==> src/rtl/audio_pkg.sv <==
// Shared types and defaults for the tone PWM audio path.
package audio_pkg;

  typedef enum logic [1:0] {
    IDLE  = 2'd0,
    PLAY  = 2'd1,
    DRAIN = 2'd2
  } state_t;

  localparam int SAMPLE_W_DEF = 7;
  localparam int DUR_W_DEF    = 10;
  localparam int CLK_HZ_DEF   = 50000000;

  // Clock cycles per millisecond for a given clock frequency.
  function automatic int ms_div(input int clk_hz);
    return clk_hz / 1000;
  endfunction

endpackage

==> src/rtl/tone_pwm_driver_pwm_core.sv <==
// Free-running PWM counter with a once-per-period sample latch and compare.
module pwm_core
  import audio_pkg::*;
#(
  parameter int SAMPLE_W = SAMPLE_W_DEF
) (
  input  logic                clk,
  input  logic                reset,
  input  logic [SAMPLE_W-1:0] sample_in,
  output logic                wrap,
  output logic                sample_strobe,
  output logic                pwm_raw
);

  localparam logic [SAMPLE_W-1:0] CNT_MAX = '1;

  logic [SAMPLE_W-1:0] pwm_cnt;
  logic [SAMPLE_W-1:0] sample_q;

  assign wrap = (pwm_cnt == CNT_MAX);

  // Sample is only taken at the wrap so a period never mixes two duty values.
  always_ff @(posedge clk) begin
    if (reset) begin
      pwm_cnt       <= '0;
      sample_q      <= '0;
      sample_strobe <= 1'b0;
    end else begin
      pwm_cnt       <= pwm_cnt + 1'b1;
      sample_strobe <= wrap;
      if (wrap) begin
        sample_q <= sample_in;
      end
    end
  end

  assign pwm_raw = (pwm_cnt < sample_q);

endmodule

==> src/rtl/tone_pwm_driver.sv <==
// Gates a sample-driven PWM stream for a programmable number of milliseconds,
// always finishing the tone on a PWM period boundary.
module tone_pwm_driver
  import audio_pkg::*;
#(
  parameter int SAMPLE_W = SAMPLE_W_DEF,
  parameter int CLK_HZ   = CLK_HZ_DEF,
  parameter int DUR_W    = DUR_W_DEF
) (
  input  logic                clk,
  input  logic                reset,
  input  logic [SAMPLE_W-1:0] sample_in,
  input  logic                play_req,
  input  logic [DUR_W-1:0]    play_ms,
  input  logic                mute,
  output logic                busy,
  output logic                sample_strobe,
  output logic                pwm_out,
  output logic                audio_en
);

  localparam int MS_DIV = ms_div(CLK_HZ);
  localparam int PRE_W  = (MS_DIV > 1) ? $clog2(MS_DIV) : 1;
  localparam logic [PRE_W-1:0] PRE_MAX = PRE_W'(MS_DIV - 1);

  state_t             state, state_n;
  logic [DUR_W-1:0]   ms_left, ms_left_n;
  logic [PRE_W-1:0]   prescale, prescale_n;
  logic               wrap;
  logic               pwm_raw;
  logic               reload;

  pwm_core #(
    .SAMPLE_W(SAMPLE_W)
  ) u_pwm_core (
    .clk          (clk),
    .reset        (reset),
    .sample_in    (sample_in),
    .wrap         (wrap),
    .sample_strobe(sample_strobe),
    .pwm_raw      (pwm_raw)
  );

  assign reload = play_req && (play_ms != '0);

  // A reload beats the millisecond decrement, so retriggers restart cleanly.
  always_comb begin
    state_n    = state;
    ms_left_n  = ms_left;
    prescale_n = prescale;
    case (state)
      IDLE: begin
        if (reload) begin
          state_n    = PLAY;
          ms_left_n  = play_ms;
          prescale_n = '0;
        end
      end
      PLAY: begin
        if (reload) begin
          ms_left_n  = play_ms;
          prescale_n = '0;
        end else if (prescale == PRE_MAX) begin
          prescale_n = '0;
          ms_left_n  = ms_left - 1'b1;
          if (ms_left == DUR_W'(1)) begin
            state_n = DRAIN;
          end
        end else begin
          prescale_n = prescale + 1'b1;
        end
      end
      DRAIN: begin
        if (reload) begin
          state_n    = PLAY;
          ms_left_n  = play_ms;
          prescale_n = '0;
        end else if (wrap) begin
          state_n = IDLE;
        end
      end
      default: begin
        state_n = IDLE;
      end
    endcase
  end

  always_ff @(posedge clk) begin
    if (reset) begin
      state    <= IDLE;
      ms_left  <= '0;
      prescale <= '0;
      pwm_out  <= 1'b0;
    end else begin
      state    <= state_n;
      ms_left  <= ms_left_n;
      prescale <= prescale_n;
      pwm_out  <= pwm_raw & (state != IDLE) & ~mute;
    end
  end

  assign busy     = (state != IDLE);
  assign audio_en = busy & ~mute;

endmodule

==> config.mk <==
export PLATFORM = asap7
export DESIGN_NAME = tone_pwm_driver
export DESIGN_NICKNAME = d
export VERILOG_FILES = /design/src/rtl/audio_pkg.sv /design/src/rtl/tone_pwm_driver_pwm_core.sv /design/src/rtl/tone_pwm_driver.sv
export SDC_FILE = /design/constraint.sdc
export NUM_CORES = 1
export LEC_CHECK = 0
export ABC_AREA = 0
export BUFFER_PORTS_ARGS = -buffer_cell BUFx2_ASAP7_75t_R
export CAP_MARGIN = 15
export CORE_ASPECT_RATIO = 1.75
export CORE_UTILIZATION = 50
export CORNER = TC
export CTS_CLUSTER_SIZE = 16
export DETAILED_ROUTE_END_ITERATION = 12
export PLACE_DENSITY = 0.78
export SYNTH_ARGS = -nofsm -noshare
export SYNTH_HDL_FRONTEND = slang
export SYNTH_SLANG_ARGS = --single-unit
==> constraint.sdc <==
# times in ps, capacitances in fF
create_clock -name clk -period 572 [get_ports clk]
set_input_delay 28.6 -clock clk [delete_from_list [all_inputs] [get_ports clk]]
set_output_delay 28.6 -clock clk [all_outputs]
set_load 2 [all_outputs]
==> results.json, run 1 <==
{
  "nFillCells": 373,
  "p_clk_share_pct": 27.9,
  "hold_violations": 0,
  "synth_top_area_cell": "DFFHQNx1",
  "grt_pass1_wl_um": 1220,
  "first_pass_iters": 2,
  "die-width_um": 8.59,
  "nets": 343,
  "cts_tree": "done",
  "cp-start-kind": "flop",
  "synth_simple_gate_area_share_pct": 27.7,
  "tightest_slew_ps": 160,
  "max_freq_mhz": 2850,
  "synth-main-ff-cell": "DFFHQNx1",
  "async_flop_share_pct": 0,
  "status": "complete, no violations",
  "cts-root-buf": "BUFx4",
  "reg2reg_slack_ps": 221,
  "drt-m2-wl_um": 245,
  "yosysMostFrequentCell": "DFFHQNx1",
  "yosysWarningCount": 1,
  "combPwrFrac_pct": 19.0,
  "yosys.area_share.adder_pct": 0,
  "rsz0062_at_grt": "false",
  "power.density_nw_per_um2": 4460,
  "switchingPower_uw": 54.2,
  "rows": 42,
  "place_hpwl_um": 566,
  "drt_wl_total_um": 751,
  "use_m4_pct": 1.70,
  "grt_max_degree": 27,
  "busiest_layer": "M3",
  "dp_slack_ps": 229,
  "final_core_util_pct": 56.9,
  "p_seq_share_pct": 53.1,
  "total_leakage_power_nw": 35.4,
  "relSlewSlack_pct": 50.0,
  "syn_inst": 300,
  "cp.required_ps": 627,
  "die_y_um": 13.5,
  "m2_usage_pct": 14.6,
  "netlist_area_sq_um": 38.0,
  "clk_path_buf_depth": 2,
  "hold_class": "in2reg",
  "ctsResizeCount": 0,
  "grt-ovfl-total": 0,
  "setup_tns_ps": 0,
  "ys_types": 36,
  "synthTopCellsByCount": "DFFHQNx1, INVx1, OA211x2",
  "postCtsSetupBuffers": 0,
  "ys_seq_elements": 44,
  "vias": 2826,
  "portBuffers": 24,
  "synth_comb_area_leader": "simple AND/OR/NAND/NOR gates",
  "drv_slew": 0,
  "drt_iter0_drc": 95,
  "ant_nets": 0,
  "wl_m3_um": 434,
  "hold_end": "ms_left[1]",
  "path_max_fanout": 19,
  "grt_usage_pct": 8.20,
  "synth-compound-area-share_pct": 26.8,
  "synth.avg_cell_area_sq_um": 0.127,
  "vias_per_cell": 6.94,
  "regToRegStartpoint": "state[0]",
  "end_kind": "flop",
  "seq_area_frac_synth_pct": 33.8,
  "ir_drop_mv": 1.52,
  "cap_violations": 0,
  "synth.top_cell.area_share_pct": 33.8,
  "hold_ws_ps": 8.01,
  "fin_cells": 407,
  "criticalPathCategory": "reg2reg",
  "start_util_pct": 51.3,
  "cts.sinks": 44,
  "worst_slack_ps": 221,
  "synth_area_leaders": "DFFHQNx1, OA211x2, NAND2x1",
  "synth-xor-area-share_pct": 4.22,
  "grt_pass1_vias": 2640,
  "reg2reg_to": "ms_left[8]",
  "p_int_uw": 134,
  "cts_buffers": 5,
  "gp_routability_congestion": 0.550,
  "reg2reg_depth": 5,
  "crit_arrival_ps": 406,
  "die-area_sq_um": 116,
  "antenna_cells": 0,
  "area_growth_pct": 10.9,
  "setup_violations": 0,
  "dr_wl_m4_um": 46,
  "grt.m3_usage_pct": 19.6,
  "hold_path_startpoint": "play_ms[1]",
  "period_share_pct": 61.3,
  "core_sq_um": 74.1,
  "synth_nets": 321,
  "power.total_uw": 188,
  "wl_per_cell_um": 1.85,
  "final_layout_size_suffix_gt1_share_pct": 35.9,
  "io-pin-count": 25,
  "dp.cells": 392,
  "clk_latency_ps": 58,
  "switching_share_pct": 28.8,
  "min_period_ps": 351,
  "postPlaceCellArea_sq_um": 40.8,
  "whs_path_depth": 3,
  "clk_pin_slew_ps": 27,
  "cts.htree.levels": 2,
  "fin_skew_ps": 4.29,
  "final_area_sq_um": 42.2,
  "route.detailed.drc": 0
}
-- registers in the layout (all words and copies together), names as in the netlist --
register,flops
u_pwm_core.pwm_cnt,7
state,2
u_pwm_core.sample_q,7
pwm_out,1
ms_left,10
prescale,16
u_pwm_core.sample_strobe,1
-- metal layers --
metal,share of wire (%),up-vias
M1,-,1127
M2,33,1527
M3,58,145
M4,6.1,27
M5,3.3,0
M6,0,0
M7,0,-
-- worst max-delay path: stages (launching register included) --
cell and delay (ps):
DFFHQNx1 79, INVx1 25, NAND2x1 52, NOR2x1 79, OA211x2 71, AO221x2 37
-- repair_timing --
action,CTS,global route
setup endpoints to repair,0,0
hold buffers,7,0
hold endpoints to repair,7,0
-- placed cells by master (no fill, tap or decap), drive strengths merged, types with 10 or more instances in the layout --
cell / instances
OR3: 12
DFFHQN: 44
OR4: 10
BUF: 37
AO21: 17
INV: 36
AND3: 15
NAND2: 19
AND2: 13
OA21: 11
AND4: 15
OA211: 22
NOR2: 18
-- cell type report --
| cell class | count | area (sq um) | share of cell area [%] |
|---|---|---|---|
| Inverter | 34 | 1.49 | 3.53 |
| Sequential cell | 44 | 12.8 | 30.4 |
| Multi-Input combinational cell | 206 | 22.3 | 53.0 |
| Timing Repair Buffer | 31 | 2.26 | 5.36 |
| Clock buffer | 6 | 0.627 | 1.49 |
| Clock inverter | 2 | 0.175 | 0.415 |
| Tap cell | 84 | 2.45 | 5.81 |
-- worst max-delay path by stage --
stage / slack [ps] / from / end / cells after the start
2_1_floorplan: 280 / u_pwm_core.pwm_cnt[1] / u_pwm_core.sample_q[6] / 8
3_3_place_gp: 233 / state[0] / ms_left[5] / 5
3_5_place_dp: 229 / state[0] / ms_left[6] / 5
4_1_cts: 225 / state[0] / ms_left[8] / 5
5_1_grt: 210 / state[0] / ms_left[4] / 5
6_report: 221 / state[0] / ms_left[8] / 5
-- cells by family after synthesis --
logic type,Yosys count
AND/OR/NAND/NOR,113
AO/OA/AOI/OAI,83
buffers and inverters,50
flip-flops,44
XOR/XNOR,10
-- power by group through the flow --
stage               clock network [mW]  registers, mW  logic, mW
global placement                     0          0.104     0.0345
global route                    0.0554          0.100     0.0372
finish                          0.0524         0.0999     0.0357
floorplan                            0          0.102     0.0322
CTS                             0.0530         0.0998     0.0356
detailed placement                   0          0.104     0.0347
Note: power is estimated with default switching activity, not from simulation.
==> run 2, diff against run 1 <==
--- a/config.mk
+++ b/config.mk
@@ -13,7 +13,7 @@
 export CORNER = TC
 export CTS_CLUSTER_SIZE = 16
 export DETAILED_ROUTE_END_ITERATION = 12
-export PLACE_DENSITY = 0.78
+export PLACE_DENSITY = 0.81
 export SYNTH_ARGS = -nofsm -noshare
 export SYNTH_HDL_FRONTEND = slang
 export SYNTH_SLANG_ARGS = --single-unit
==> constraint.sdc (replaced) <==
# times in ps, capacitances in fF
create_clock -name clk -period 306 [get_ports clk]
set_input_delay 15.3 -clock clk [delete_from_list [all_inputs] [get_ports clk]]
set_output_delay 15.3 -clock clk [all_outputs]
set_load 2 [all_outputs]
==> run 2 against run 1 <==
  * Wire length rose by 1.2%
  * Combinational power rose by 120%
  * Largest power group unchanged
  * Sequential power rose by 84%
  * Die area did not move
  * First-iteration DRC count fell by 11%
  * Fmax rose by 18%
  * Hold slack got worse by 5.6 ps
  * Total power rose by 110%
  * Sequential share of layout area fell by 1.8 points
==> results.json, run 2 (synthesis results as in run 1) <==
{
  "m2_usage_pct": 15.2,
  "start_util_pct": 51.3,
  "setup_tns_ps": 0,
  "cap_violations": 0,
  "end_kind": "flop",
  "total_leakage_power_nw": 39.8,
  "postCtsSetupBuffers": 0,
  "top_register": "prescale",
  "crit_arrival_ps": 355,
  "switching_share_pct": 27.7,
  "area_growth_pct": 17.9,
  "cts.htree.levels": 2,
  "setup_violations": 0,
  "grt-ovfl-total": 0,
  "hold_violations": 0,
  "hold_class": "in2reg",
  "clk_pin_slew_ps": 28,
  "rows": 42,
  "die_y_um": 13.5,
  "grt_pass1_wl_um": 1250,
  "io-pin-count": 25,
  "path_cells": "OR2x2 -> OR5x1 -> OR3x1 -> OA211x2 -> AO221x2",
  "grt.m3_usage_pct": 19.6,
  "grt_pass1_vias": 2881,
  "grt_max_degree": 26,
  "ant_nets": 0,
  "clk_latency_ps": 60,
  "fin_skew_ps": 3.79,
  "busiest_layer": "M3",
  "gp_routability_congestion": 0.552,
  "dp.cells": 412,
  "power.density_nw_per_um2": 8740,
  "first_pass_iters": 7,
  "status": "complete, no violations",
  "max_freq_mhz": 3360,
  "drt_iter0_drc": 85,
  "slowest_delay_ps": 64,
  "cp-startpoint": "prescale[9]",
  "combPwrFrac_pct": 19.8,
  "switchingPower_uw": 108,
  "largest_reg_flops": 16,
  "p_int_uw": 283,
  "p_seq_share_pct": 47.1,
  "hold_ws_ps": 2.45,
  "ctsResizeCount": 0,
  "hold_path_startpoint": "sample_in[2]",
  "rsz0062_at_grt": "false",
  "final_cell_mix": "DFFHQNx1, BUFx2, INVx1",
  "place_hpwl_um": 569,
  "criticalPathCategory": "reg2reg",
  "tightest_slew_ps": 79.8,
  "clk_path_buf_depth": 2,
  "core_sq_um": 74.1,
  "wl_per_cell_um": 1.75,
  "period_share_pct": 97.3,
  "antenna_cells": 0,
  "regToRegStartpoint": "prescale[9]",
  "drt_wl_total_um": 760,
  "min_period_ps": 298,
  "nFillCells": 399,
  "cts.sinks": 44,
  "reg_top3": "prescale (16), ms_left (10)",
  "cp.required_ps": 363,
  "cts_tree": "done",
  "fin_cells": 434,
  "relSlewSlack_pct": 75.0,
  "drv_slew": 0,
  "portBuffers": 24,
  "grt_usage_pct": 8.24,
  "cp-start-kind": "flop",
  "path_max_fanout": 11,
  "use_m4_pct": 1.77,
  "die-width_um": 8.59,
  "final_layout_size_suffix_gt1_share_pct": 40.9,
  "p_clk_share_pct": 33.2,
  "layout_commonest_cell": "DFFHQNx1",
  "die-area_sq_um": 116,
  "worst_path_max_delay_cell": "DFFHQNx1",
  "vias": 2943,
  "nets": 370,
  "cts-root-buf": "BUFx4",
  "ir_drop_mv": 2.96,
  "vias_per_cell": 6.78,
  "route.detailed.drc": 0,
  "cts_buffers": 5
}
## run 2: power groups by stage
| stage | Combinational [mW] | Clock, mW | Sequential (mW) |
|---|---|---|---|
| floorplan | 0.0601 | 0 | 0.190 |
| global route | 0.0805 | 0.135 | 0.185 |
| global placement | 0.0729 | 0 | 0.192 |
| detailed placement | 0.0737 | 0 | 0.191 |
| finish | 0.0773 | 0.130 | 0.184 |
| CTS | 0.0762 | 0.130 | 0.184 |
## run 2: cell type report
| cell class | count | area (sq um) | share of cell area (%) |
|---|---|---|---|
| clock buffer | 6 | 0.948 | 2.12 |
| tap | 84 | 2.45 | 5.47 |
| multi-input combinational | 206 | 22.3 | 49.8 |
| clock inverter | 2 | 0.190 | 0.423 |
| inverter | 34 | 1.49 | 3.32 |
| sequential | 44 | 12.8 | 28.6 |
| timing repair buffer | 58 | 4.58 | 10.2 |
## run 2: critical path: cells and delay by family (launching register included)
| kind | cells | cell delay [ps] |
|---|---|---|
| and+or+nand+nor | 3 | 150 |
| DFF | 1 | 64 |
| AOI/OAI and AO/OA | 2 | 79 |
## run 2: per-layer routing
| metal | vias to the layer above | wire length [um] |
|---|---|---|
| M7 | - | 0 |
| M6 | 0 | 0 |
| M5 | 0 | 28 |
| M4 | 25 | 42 |
| M3 | 142 | 420 |
| M2 | 1595 | 269 |
| M1 | 1181 | - |
## run 2: per-stage QoR
stage	total power, mW	util (%)	cell area [sq um]	worst slack (ps)
4_1_cts	0.391	60.2	44.6	8.99
5_1_grt	0.400	60.5	44.8	4.07
6_report	0.392	60.5	44.8	8.32
2_1_floorplan	0.251	-	38.0	13.9
3_3_place_gp	0.264	57.6	42.6	19.4
3_5_place_dp	0.265	57.6	42.6	14.7
## run 2: worst paths after layout
path / endpoint / slack (ps) / cells after the start
worst max-delay path: ms_left[3] / 8 / 5
worst min-delay path: u_pwm_core.sample_q[2] / 2 / 3
worst max register to register: ms_left[3] / 8 / 5
worst min register to register: u_pwm_core.pwm_cnt[6] / 73 / 2
## run 2: timing repair
action / CTS / global route
hold buffers: 11 / 3
endpoints found under the setup margin: 0 / 0
hold endpoints to repair: 11 / 3
==> run 3, diff against run 2 <==
--- a/config.mk
+++ b/config.mk
@@ -5,7 +5,7 @@
 export SDC_FILE = /design/constraint.sdc
 export NUM_CORES = 1
 export LEC_CHECK = 0
-export ABC_AREA = 0
+export ABC_AREA = 1
 export BUFFER_PORTS_ARGS = -buffer_cell BUFx2_ASAP7_75t_R
 export CAP_MARGIN = 15
 export CORE_ASPECT_RATIO = 1.75
==> run 3 against run 2 <==
  * Count of clock-buffer cells in the layout is 1 higher
  * Critical endpoint is now ms_left[5]
  * Combinational power is 31% higher
  * Clock power hardly changed
  * Global-route usage is 0.59 points lower
==> results.json, run 3 <==
{
  "cts_buffers": 5,
  "area_growth_pct": 18.6,
  "dp_slack_ps": -5.03,
  "ant_nets": 0,
  "max_freq_mhz": 3380,
  "grt_usage_pct": 7.66,
  "status": "complete, no violations",
  "grt_pass1_wl_um": 1220,
  "relSlewSlack_pct": 54.2,
  "hold_violations": 0,
  "p_int_uw": 295,
  "synth.avg_cell_area_sq_um": 0.121,
  "final_cell_mix": "NAND2x1, INVx1, DFFHQNx1",
  "rsz0062_at_grt": "false",
  "place_hpwl_um": 575,
  "cts_tree": "done",
  "criticalPathCategory": "reg2reg",
  "clk_latency_ps": 58,
  "synth-main-ff-cell": "DFFHQNx1",
  "switchingPower_uw": 120,
  "seq_area_sq_um": 12.8,
  "multiInputGateArea_sq_um": 26.7,
  "period_share_pct": 96.8,
  "nets": 425,
  "io-pin-count": 25,
  "wl_m3_um": 439,
  "yosysWarningCount": 1,
  "reg2reg_depth": 9,
  "drt_wl_total_um": 733,
  "core_sq_um": 81.5,
  "switching_share_pct": 28.8,
  "tightest_slew_ps": 146,
  "clk_pin_slew_ps": 25,
  "rows": 44,
  "ys_seq_elements": 44,
  "top_register": "prescale",
  "p_clk_share_pct": 31.9,
  "seq_area_frac_synth_pct": 30.6,
  "vias_per_cell": 5.82,
  "layout_commonest_cell": "NAND2x1",
  "cap_violations": 0,
  "m2_usage_pct": 12.8,
  "drt_iter0_drc": 31,
  "syn_inst": 347,
  "synth.top_cell.area_share_pct": 30.6,
  "antenna_cells": 0,
  "largest_reg_flops": 16,
  "cp-startpoint": "prescale[0]",
  "die_y_um": 14.1,
  "use_m4_pct": 1.53,
  "async_flop_share_pct": 0,
  "busiest_layer": "M3",
  "start_util_pct": 51.5,
  "hold_class": "in2reg",
  "reg_top3": "prescale (16), ms_left (10)",
  "ys_types": 29,
  "grt.m3_usage_pct": 19.1,
  "worst_slack_ps": 9.73,
  "combPwrFrac_pct": 24.3,
  "power.density_nw_per_um2": 8340,
  "nFillCells": 428,
  "min_period_ps": 296,
  "setup_violations": 0,
  "synthTopCellsByCount": "NAND2x1, INVx1, DFFHQNx1",
  "cts-root-buf": "BUFx4",
  "end_kind": "flop",
  "regToRegStartpoint": "prescale[0]",
  "cp-endpoint": "ms_left[5]",
  "total_leakage_power_nw": 41.4,
  "cts.htree.levels": 2,
  "clk_path_buf_depth": 2,
  "drt-m2-wl_um": 234,
  "portBuffers": 24,
  "cp-start-kind": "flop",
  "wl_per_cell_um": 1.49,
  "final_layout_size_suffix_gt1_share_pct": 31.7,
  "cp.required_ps": 361,
  "fin_skew_ps": 3.13,
  "gp_routability_congestion": 0.534,
  "synth_top_area_cell": "DFFHQNx1",
  "grt_pass1_vias": 2939,
  "dr_wl_m4_um": 28,
  "grt_max_degree": 20,
  "netlist_area_sq_um": 41.9,
  "reg2reg_to": "ms_left[5]",
  "path_max_fanout": 7,
  "reg2reg_slack_ps": 10,
  "hold_ws_ps": 3.22,
  "vias": 2864,
  "synth_nets": 368,
  "synth_area_leaders": "DFFHQNx1, NAND2x1, NOR2x1",
  "yosysMostFrequentCell": "NAND2x1",
  "cts.sinks": 44,
  "ir_drop_mv": 2.70,
  "first_pass_iters": 3,
  "grt-ovfl-total": 0,
  "route.detailed.drc": 0,
  "die-area_sq_um": 126,
  "drv_slew": 0,
  "p_seq_share_pct": 43.8,
  "crit_arrival_ps": 351,
  "die-width_um": 8.92
}
## run 3: final cells by class
| type | count | share of cell area (%) |
|---|---|---|
| clock buffer | 7 | 2.32 |
| inverter | 52 | 4.72 |
| multi-input combinational | 247 | 53.6 |
| sequential | 44 | 25.8 |
| tap | 88 | 5.16 |
| timing repair buffer | 54 | 8.44 |
## run 3: critical path, stage by stage, from the launching register on
cell and delay (ps):
DFFHQNx1 70, NOR2x2 27, NAND2x2 24, INVx1 24
NAND3x2 32, INVx2 18, NOR2x2 28, NOR2x2 29
OAI21x1 25, NOR2x2 13
## run 3: power groups by stage
stage	clock (mW)	combinational, mW	sequential, mW
after floorplan	0	0.0766	0.188
after global placement	0	0.0924	0.189
after detailed placement	0	0.0934	0.189
after CTS	0.134	0.0996	0.182
after global routing	0.138	0.105	0.182
final	0.132	0.101	0.182
## run 3: cells by family after synthesis
group / after synthesis / share of synthesized area (%)
XOR/XNOR: 12 / 4.59
adder cells (fa/ha/maj): 1 / 0.313
flip-flops: 44 / 30.6
buffers and inverters: 57 / 6.47
AO/OA/AOI/OAI: 70 / 19.1
AND/OR/NAND/NOR: 163 / 39.0
## run 3: how the worst min path moves through the flow
stage	cells after the start	start	slack, ps	to
finish	5	play_ms[6]	3	ms_left[6]
global route	5	play_ms[7]	2	ms_left[7]
CTS	5	play_ms[6]	1	ms_left[6]
detailed placement	3	sample_in[5]	38	u_pwm_core.sample_q[5]
global placement	3	sample_in[5]	38	u_pwm_core.sample_q[5]
floorplan	2	sample_in[0]	20	u_pwm_core.sample_q[0]
## run 3: per-layer routing
layer / vias to the layer above / part of all wire [%]
M6: 0 / 0
M4: 28 / 3.8
M1: 1211 / -
M3: 95 / 60
M2: 1530 / 32
M7: - / 0
M5: 0 / 4.1
## run 3: through the flow
step / instances / area, sq um / total power, mW / TNS, ps / util [%]
2_1_floorplan: 347 / 41.9 / 0.265 / 0 / -
3_3_place_gp: 465 / 46.8 / 0.281 / -1.85 / 57.5
3_5_place_dp: 465 / 46.8 / 0.282 / -9.59 / 57.5
4_1_cts: 491 / 49.5 / 0.415 / 0 / 60.7
5_1_grt: 492 / 49.7 / 0.425 / 0 / 61.1
6_report: 492 / 49.7 / 0.415 / 0 / 61.1
## run 3: timing repair
action,4_1_cts,5_1_grt
hold endpoints to repair,9,0
gates cloned,0,1
setup endpoints to repair,2,18
setup buffers,3,0
hold buffers,16,0
pin swaps,1,3
resized for setup,0,3
